--- src/rtl/gpu_mem_pkg.sv ---
// Shared types and defaults for shared-memory initiators.
package gpu_mem_pkg;

  localparam int DEF_DATA_WIDTH = 8;
  localparam int DEF_ADDR_WIDTH = 5;
  localparam int DEF_MEM_SIZE   = 32;
  localparam int OP_CNT_W       = 16;

  typedef enum logic [1:0] {
    IDLE  = 2'd0,
    ISSUE = 2'd1,
    WAIT  = 2'd2,
    RESP  = 2'd3
  } lsu_state_t;

endpackage

--- src/rtl/shared_mem_lsu.sv ---
// Per-thread load/store unit driving one shared-memory port; one request in flight,
// absorbs the memory's one-cycle registered read latency.
module shared_mem_lsu
  import gpu_mem_pkg::*;
#(
  parameter int DATA_WIDTH = DEF_DATA_WIDTH,
  parameter int ADDR_WIDTH = DEF_ADDR_WIDTH,
  parameter int MEM_SIZE   = DEF_MEM_SIZE
) (
  input  logic                  clk,
  input  logic                  reset_n,
  input  logic                  req_valid,
  output logic                  req_ready,
  input  logic                  req_write,
  input  logic [ADDR_WIDTH-1:0] req_addr,
  input  logic [DATA_WIDTH-1:0] req_wdata,
  output logic                  rsp_valid,
  input  logic                  rsp_ready,
  output logic [DATA_WIDTH-1:0] rsp_rdata,
  output logic                  rsp_error,
  output logic                  mem_read_en,
  output logic                  mem_write_en,
  output logic [ADDR_WIDTH-1:0] mem_addr,
  output logic [DATA_WIDTH-1:0] mem_write_data,
  input  logic [DATA_WIDTH-1:0] mem_read_data,
  output logic [OP_CNT_W-1:0]   op_count,
  output logic [1:0]            state_dbg
);

  localparam logic [ADDR_WIDTH:0] MEM_LIM = (ADDR_WIDTH+1)'(MEM_SIZE);

  lsu_state_t state;
  logic       wr_q;
  logic       addr_err;

  assign addr_err = ({1'b0, req_addr} >= MEM_LIM);

  // Everything below is a decode of flops, so strobes cannot glitch.
  assign req_ready    = (state == IDLE);
  assign rsp_valid    = (state == RESP);
  assign mem_read_en  = (state == ISSUE) && !wr_q;
  assign mem_write_en = (state == ISSUE) &&  wr_q;
  assign state_dbg    = state;

  always_ff @(posedge clk or negedge reset_n) begin
    if (!reset_n) begin
      state          <= IDLE;
      wr_q           <= 1'b0;
      mem_addr       <= '0;
      mem_write_data <= '0;
      rsp_rdata      <= '0;
      rsp_error      <= 1'b0;
      op_count       <= '0;
    end else begin
      case (state)
        IDLE: if (req_valid) begin
          wr_q           <= req_write;
          mem_addr       <= req_addr;
          mem_write_data <= req_wdata;
          rsp_rdata      <= '0;
          rsp_error      <= addr_err;
          state          <= addr_err ? RESP : ISSUE;
        end
        ISSUE: state <= wr_q ? RESP : WAIT;
        WAIT: begin
          rsp_rdata <= mem_read_data;
          state     <= RESP;
        end
        RESP: if (rsp_ready) begin
          state <= IDLE;
          if (op_count != '1) op_count <= op_count + 16'd1;
        end
        default: state <= IDLE;
      endcase
    end
  end

endmodule

--- config.mk ---
export PLATFORM = ihp-sg13g2
export DESIGN_NAME = shared_mem_lsu
export DESIGN_NICKNAME = d
export VERILOG_FILES = /design/src/rtl/gpu_mem_pkg.sv /design/src/rtl/shared_mem_lsu.sv
export SDC_FILE = /design/constraint.sdc
export NUM_CORES = 1
export LEC_CHECK = 0
export BUFFER_PORTS_ARGS = -buffer_cell sg13g2_buf_4
export CAP_MARGIN = 15
export CORE_UTILIZATION = 53
export CTS_CLUSTER_SIZE = 4
export DETAILED_ROUTE_END_ITERATION = 12
export GPL_TIMING_DRIVEN = 0
export PLACE_DENSITY = 0.86
export SKIP_CTS_REPAIR_TIMING = 1
export SYNTH_ARGS = -nofsm -noshare
export SYNTH_HDL_FRONTEND = slang
export SYNTH_SLANG_ARGS = --single-unit
--- constraint.sdc ---
create_clock -name clk -period 3.31 [get_ports clk]
set_clock_uncertainty 0.2 [all_clocks]
set_input_delay 0.662 -clock clk [delete_from_list [all_inputs] [get_ports clk]]
set_output_delay 0.662 -clock clk [all_outputs]
set_load 0.01 [all_outputs]
==> impl_metrics.toml, run 1 <==
[setup_path]
max_stage_delay_ns = 0.20
end_kind = "output pin"
rr_startpoint = "state_dbg[1]"
r2r-end = "mem_addr[0]"
crit_fanout = 8
critPathKind = "flip-flop to output pin"
worstPathCellList = "buf_4 -> buf_1 -> nor3_1 -> buf_4"
startpoint = "state_dbg[1]"
arrival_ns = 0.97
crit_top_cell = "buf_4"
cp_top_family = "buffers and inverters"
r2r_cells = 7
regToRegSetupSlack_ns = 1.72
crit_slowest_cell = "dfrbpq_1"
worstSetupStartpointType = "flip-flop"
crit_required_ns = 2.45
path_buf_inv = 3

[clock_tree]
clock-root-buffer = "buf_4"
clock-sinks = 40
clockBufferDepth = 2
cts_buffers = 9
insertion_delay_ns = 0.23
cts_tree = "done"
htreeDepth = 3
clkTransAtPathRegs_ns = 0.04

[synthesis]
synth_most_common_cell = "dfrbpq_1"
yosys.cell_types.count = 22
synth_area_per_cell_um2 = 20.6
synth_top_area_frac = 0.627
yosys_most_used_dff = "dfrbpq_1"
synthTopCellsByCount = "40 x dfrbpq_1, 17 x mux2_1, 15 x inv_1"
yosysTopAreaCell = "dfrbpq_1"
ys_seq_area_frac = 0.627
synth_seq_cells = 40
synth_area_leaders = "dfrbpq_1 63%, mux2_1 9.9%, a21oi_1 2.9%, a22oi_1 2.8%, inv_1 2.6%"
syn_inst = 152
syn_nets = 178
syn_area_um2 = 3130
yosysWarnings = 1

[layout]
area_growth_pct = 37.8
layout-drive-gt1-share = 0.336
nNetsFinal = 266
diodes = 0

[status]
status = "completed"

[grt]
grt_util_metal2 = 0.227
busiest_layer = "Metal2"
grt_usage = 0.0830
antenna_found_initial = 0
grtUsagemetal3 = 0.119
grt_pass1_vias = 1471
grt_pass1_wl_mm = 10.9
use_metal4 = 0
grt_max_degree = 9
grt-ovfl-total = 0

[floorplanning]
num_tap_cells = 0
placementRows = 19
die_w_um = 112
ios = 70
start_util = 0.571
die_area_um2 = 12500
coreArea_um2 = 5480
die_y_um = 112

[drt]
drt_wl_total_mm = 7.14
drc = 0
detail-route-antenna-nets = 0
vias = 1485
wl_per_cell_um = 30.0
vias_per_cell = 6.24
dr.first_iter.drc_count = 102
drt_pass1_iterations = 4

[sta]
grt_setup_unrepaired = "no"
drv_slew = 0
fmax_mhz = 544
max_slew.worst_pin.slew_ns = 0.322
slew_headroom = 0.872
drv_fanout = 0
fin_crit_ns = 1.84
fin_tns_setup_ns = 0
hold_viol = 0
timing.hold.ws_ns = 0.0988
finalSetupViolCount = 0
final.period_utilization = 0.555

[pwr]
p_leak_uw = 0.108
p_total_uw = 1730
powerDensity_nw_per_um2 = 402
vdd_drop_max_mv = 3.81

[placement]
dp_hpwl_mm = 5.65
routabilityCongestion = 0.581
io_buffers = 68

[job]
cap_violations = 0

[worst_hold_path]
hold_class = "flip-flop to flip-flop"
min_from = "op_count[7]"
hold_end = "op_count[7]"
holdPathStages = 1
cell families (layout without fill, tap and decap cells):
logic type,count (synthesis),count (layout),share of synthesized area
buffers and inverters,19,105,0.0383
and+or+nand+nor,49,49,0.149
DFF,40,40,0.627
muxes,17,17,0.0986
AOI/OAI and AO/OA,23,23,0.0713
other,1,1,0.00232
xor gates and xnor gates,3,3,0.0139
worst reg2reg max path, delay by kind of cell (launching register included):
| family | cells | stage delay, ns |
|---|---|---|
| buffers and inverters | 4 | 0.53 |
| AND/OR/NAND/NOR | 2 | 0.34 |
| flip-flops | 1 | 0.20 |
| multiplexers | 1 | 0.19 |
report_power, final:
part | switching (uW) | internal (uW)
Combinational | 215 | 303
Clock | 104 | 99.5
Sequential | 103 | 908
metal layers:
metal	up-vias	wire length [um]	part of all wire
Metal2	718	3910	0.55
Metal5	-	0	0
Metal3	27	3110	0.44
Metal4	0	125	0.018
Metal1	740	-	-
flip-flops by register name (all words and copies together) (netlist names):
name            flops
state_dbg           2
wr_q                1
rsp_rdata           8
op_count           16
mem_addr            5
mem_write_data      8
worst max path at each step:
stage | cells after the start | end
after global routing | 4 | mem_write_en
after floorplan | 4 | op_count[14]
after global placement | 5 | op_count[14]
final | 4 | mem_write_en
after detailed placement | 5 | op_count[14]
after CTS | 4 | mem_write_en
cell usage in the layout (no fill, tap or decap):
master / n
a21oi_1: 10
a22oi_1: 8
and2_1: 4
and3_1: 2
and4_1: 4
buf_1: 11
buf_2: 1
buf_4: 78
dfrbpq_1: 40
inv_1: 15
mux2_1: 17
nand2_1: 7
nand3_1: 6
nand4_1: 6
nor2_1: 10
nor2b_1: 2
nor3_1: 7
nor4_2: 1
o21ai_1: 5
tielo: 1
xnor2_1: 1
xor2_1: 2
layout make-up:
type / instances / area (um2)
fillers: 226 / 1170
plain buffers: 4 / 38.1
tie cells: 1 / 7.26
repair buffers: 77 / 1050
inverters: 15 / 81.6
multi-input cells: 92 / 1040
flip-flops and latches: 40 / 1960
clock buffers: 9 / 131
through the flow:
step	setup slack, ns	util	cell area (um2)	instances
final	1.47	0.786	4310	238
after global routing	1.40	0.786	4310	238
after floorplan	1.64	-	3130	152
after CTS	1.46	0.786	4310	238
after global placement	1.48	0.751	4120	220
after detailed placement	1.40	0.763	4180	229
Power figures use the tool's default switching activity.
==> inputs of run 2 (changes only) <==
--- a/config.mk
+++ b/config.mk
@@ -7,11 +7,11 @@
 export LEC_CHECK = 0
 export BUFFER_PORTS_ARGS = -buffer_cell sg13g2_buf_4
 export CAP_MARGIN = 15
-export CORE_UTILIZATION = 53
+export CORE_UTILIZATION = 49
 export CTS_CLUSTER_SIZE = 4
 export DETAILED_ROUTE_END_ITERATION = 12
 export GPL_TIMING_DRIVEN = 0
-export PLACE_DENSITY = 0.86
+export PLACE_DENSITY = 0.8
 export SKIP_CTS_REPAIR_TIMING = 1
 export SYNTH_ARGS = -nofsm -noshare
 export SYNTH_HDL_FRONTEND = slang
==> constraint.sdc (replaced) <==
create_clock -name clk -period 1.9 [get_ports clk]
set_clock_uncertainty 0.2 [all_clocks]
set_input_delay 0.38 -clock clk [delete_from_list [all_inputs] [get_ports clk]]
set_output_delay 0.38 -clock clk [all_outputs]
set_load 0.01 [all_outputs]
==> impl_metrics.toml, run 2 (same netlist as run 1, synthesis figures left out) <==
[status]
status = "completed"

[drt]
metal3_length_mm = 3.10
drt_wl_total_mm = 6.58
wl_metal4_um = 69
vias = 1400
metal2_length_mm = 3.42
drc = 0
drt_pass1_iterations = 4
vias_per_cell = 5.86
detail-route-antenna-nets = 0
wl_per_cell_um = 27.5
dr.first_iter.drc_count = 81

[grt]
grt-ovfl-total = 0
grt_pass1_wl_mm = 9.91
grt_max_degree = 9
antenna_found_initial = 0
grt_usage = 0.0715
grt_pass1_vias = 1470

[sta]
grt_setup_unrepaired = "no"
final.period_utilization = 0.852
drv_slew = 0
fin_tns_setup_ns = 0
timing.hold.ws_ns = 0.103
hold_viol = 0
max_slew.worst_pin.slew_ns = 0.344
layout_setup_ws_ns = 0.281
drv_fanout = 0
fin_crit_ns = 1.62
finalSetupViolCount = 0
fmax_mhz = 618
slew_headroom = 0.863

[setup_path]
critPathKind = "flip-flop to flip-flop"
end_kind = "flip-flop"
crit_fanout = 8
worstSetupStartpointType = "flip-flop"
crit_required_ns = 1.81
startpoint = "state_dbg[1]"
arrival_ns = 1.53
rr_startpoint = "state_dbg[1]"

[floorplanning]
die_w_um = 115
coreArea_um2 = 5990
placementRows = 20
ios = 70
start_util = 0.522
die_area_um2 = 13200
die_y_um = 115
num_tap_cells = 0

[pwr]
pwr-share-clk = 0.119
comb_power_share = 0.297
seq_power_share = 0.584
powerDensity_nw_per_um2 = 696
internal_power_uw = 2280
vdd_drop_max_mv = 5.12
p_total_uw = 3000
switchingPower_uw = 722
p_leak_uw = 0.144
swShare = 0.240

[layout]
diodes = 0
largest_reg_flops = 16
final_common_cell = "buf_4"
final_cell_mix = "78 x buf_4, 40 x dfrbpq_1, 17 x mux2_1"
largest-register = "op_count"
area_growth_pct = 38.1
nNetsFinal = 267
layout-drive-gt1-share = 0.335
top_regs = "op_count x16, mem_write_data x8, rsp_rdata x8"
finish.utilization = 0.721

[clock_tree]
insertion_delay_ns = 0.23
htreeDepth = 3
clockBufferDepth = 2
cts_tree = "done"
cts_buffers = 9
clock-root-buffer = "buf_4"
clock-sinks = 40
clkTransAtPathRegs_ns = 0.04

[job]
cap_violations = 0

[placement]
pre_cts_ws_ns = 0.303
dp_hpwl_mm = 5.36
routabilityCongestion = 0.543
io_buffers = 68

[worst_hold_path]
hold_class = "flip-flop to flip-flop"
min_from = "op_count[7]"
-- run 2: changes by cell type in the layout (fill, tap and decap cells not counted) --
cell,delta
buf_1,+1
-- run 2: final timing paths --
kind                       cells past startpoint  slack [ns]           end
hold reg to reg                                1        0.10   op_count[7]
setup / recovery                               7        0.28          wr_q
setup reg to reg                               7        0.28          wr_q
min in group asynchronous                      2        0.27   op_count[6]
hold / removal                                 1        0.10   op_count[7]
max in group asynchronous                      4        0.64  rsp_rdata[4]
-- run 2: layout make-up --
type | count | area, um2
inverters | 15 | 81.6
flip-flops and latches | 40 | 1960
clock buffers | 9 | 131
plain buffers | 4 | 38.1
multi-input cells | 92 | 1040
repair buffers | 78 | 1060
tie cells | 1 | 7.26
fillers | 249 | 1670
-- run 2: critical path, cell delays in order, from the launching register on --
cell      delay, ns
dfrbpq_1       0.20
buf_4          0.09
buf_1          0.14
nor2_1         0.15
nand2_1        0.21
buf_2          0.14
buf_1          0.18
mux2_1         0.18
-- run 2: per-stage QoR --
step | cells | instance area [um2]
floorplan | 152 | 3130
global placement | 220 | 4120
detailed placement | 230 | 4190
CTS | 239 | 4320
global route | 239 | 4320
finish | 239 | 4320
-- run 2: layer usage --
layer,up-vias,part of all wire,track usage
Metal4,0,0.010,0
Metal3,20,0.47,0.120
Metal1,743,-,-
Metal5,-,0,0
Metal2,637,0.52,0.172
-- run 2: power by group through the flow --
stage	Combinational (uW)	Sequential, uW	Clock [uW]
2_1_floorplan	309	1780	0
6_report	892	1750	359
4_1_cts	906	1750	363
3_5_place_dp	911	1760	0
3_3_place_gp	863	1750	0
5_1_grt	966	1790	395
==> inputs of run 3 (changes only) <==
--- a/config.mk
+++ b/config.mk
@@ -12,6 +12,8 @@
 export DETAILED_ROUTE_END_ITERATION = 12
 export GPL_TIMING_DRIVEN = 0
 export PLACE_DENSITY = 0.8
+export REMOVE_ABC_BUFFERS = 1
+export SETUP_SLACK_MARGIN = 0.05
 export SKIP_CTS_REPAIR_TIMING = 1
 export SYNTH_ARGS = -nofsm -noshare
 export SYNTH_HDL_FRONTEND = slang
==> impl_metrics.toml, run 3 (same netlist as run 1, synthesis figures left out) <==
[status]
status = "completed"

[pwr]
internal_power_uw = 2270
switchingPower_uw = 709
powerDensity_nw_per_um2 = 694
comb_power_share = 0.295
seq_power_share = 0.587
pwr-share-clk = 0.118
vdd_drop_max_mv = 7.98
p_leak_uw = 0.139
swShare = 0.238

[placement]
routabilityCongestion = 0.557
pre_cts_ws_ns = 0.262
dpl_cell_area_um2 = 4160
dp_hpwl_mm = 5.43
io_buffers = 68

[layout]
num-fill-cells = 265
largest-register = "op_count"
nNetsFinal = 265
multi_input_area_um2 = 1040
area_growth_pct = 37.3
final_cell_mix = "77 x buf_4, 40 x dfrbpq_1, 17 x mux2_1"
final_cell_area_um2 = 4290
regArea_um2 = 1960
finish.utilization = 0.717
top_regs = "op_count x16, mem_write_data x8, rsp_rdata x8"
largest_reg_flops = 16
diodes = 0
layout-drive-gt1-share = 0.329
final_common_cell = "buf_4"

[drt]
wl_metal4_um = 94
vias_per_cell = 5.85
dr.first_iter.drc_count = 103
wl_per_cell_um = 28.1
metal3_length_mm = 3.16
drc = 0
detail-route-antenna-nets = 0
metal2_length_mm = 3.40
drt_wl_total_mm = 6.65
drt_pass1_iterations = 4
vias = 1386

[setup_path]
arrival_ns = 1.56
regToRegSetupSlack_ns = 0.24
r2r_cells = 6
crit_top_cell = "buf_1"
worstPathCellList = "buf_1 -> buf_1 -> nand4_1 -> nor4_2 -> nand3_1 -> mux2_1"
crit_fanout = 8
crit_required_ns = 1.81
path_buf_inv = 2
critPathKind = "flip-flop to flip-flop"
cp_top_family = "simple AND/OR/NAND/NOR gates"
end_kind = "flip-flop"
worstSetupStartpointType = "flip-flop"
rr_startpoint = "state_dbg[1]"
r2r-end = "op_count[14]"
crit_slowest_cell = "nor4_2"
max_stage_delay_ns = 0.32

[sta]
hold_viol = 0
fmax_mhz = 604
grt_setup_unrepaired = "no"
fin_tns_setup_ns = 0
drv_fanout = 0
layout_setup_ws_ns = 0.243
finalSetupViolCount = 0
max_slew.worst_pin.slew_ns = 0.300
fin_crit_ns = 1.66
final.period_utilization = 0.872
timing.hold.ws_ns = 0.108
drv_slew = 0
slew_headroom = 0.880

[floorplanning]
start_util = 0.522
ios = 70
placementRows = 20
coreArea_um2 = 5990
die_area_um2 = 13200
die_w_um = 115
num_tap_cells = 0
die_y_um = 115

[worst_hold_path]
holdPathStages = 1
min_from = "op_count[7]"
hold_class = "flip-flop to flip-flop"
hold_end = "op_count[7]"

[grt]
grt_pass1_wl_mm = 10.4
grt_max_degree = 9
grt-ovfl-total = 0
antenna_found_initial = 0
grt_usage = 0.0746
grt_pass1_vias = 1484

[clock_tree]
insertion_delay_ns = 0.22
clockBufferDepth = 2
cts_buffers = 9
clock-root-buffer = "buf_4"
clkTransAtPathRegs_ns = 0.04
cts_tree = "done"
htreeDepth = 3
clock-sinks = 40

[job]
cap_violations = 0
run 3: cell count changes in the layout (fill, tap and decap cells not counted):
cell	before	now
buf_4	78	77
buf_2	1	0
run 3: worst max-delay path by stage:
stage	startpoint	to	slack [ns]	depth (start not counted)
final	state_dbg[1]	op_count[14]	0.24	6
after global routing	state_dbg[1]	op_count[14]	0.11	6
after CTS	state_dbg[1]	op_count[14]	0.24	6
after detailed placement	state_dbg[1]	op_count[14]	0.26	6
after global placement	rsp_ready	op_count[14]	0.33	5
after floorplan	rsp_ready	op_count[14]	0.51	4
run 3: area by class of cell:
class / instances / share of cell area
repair buffers: 80 / 0.250
tie cells: 1 / 0.00169
inverters: 15 / 0.0190
clock buffers: 9 / 0.0304
multi-input cells: 92 / 0.243
flip-flops and latches: 40 / 0.456
run 3: metrics by stage:
step | instances | total power, uW
after floorplan | 148 | 2070
after global placement | 216 | 2590
after detailed placement | 228 | 2650
after CTS | 237 | 3000
after global routing | 237 | 3130
final | 237 | 2980
run 3: routing by layer:
metal | share of wire | vias up | track usage
Metal1 | - | 734 | -
Metal2 | 0.51 | 628 | 0.188
Metal3 | 0.47 | 24 | 0.119
Metal4 | 0.014 | 0 | 0
Metal5 | 0 | - | 0
run 3: power by group through the flow:
stage,logic (uW),clock network (uW),registers [uW]
global route,956,389,1780
CTS,891,361,1750
global placement,830,0,1760
floorplan,286,0,1790
detailed placement,898,0,1760
finish,879,353,1750
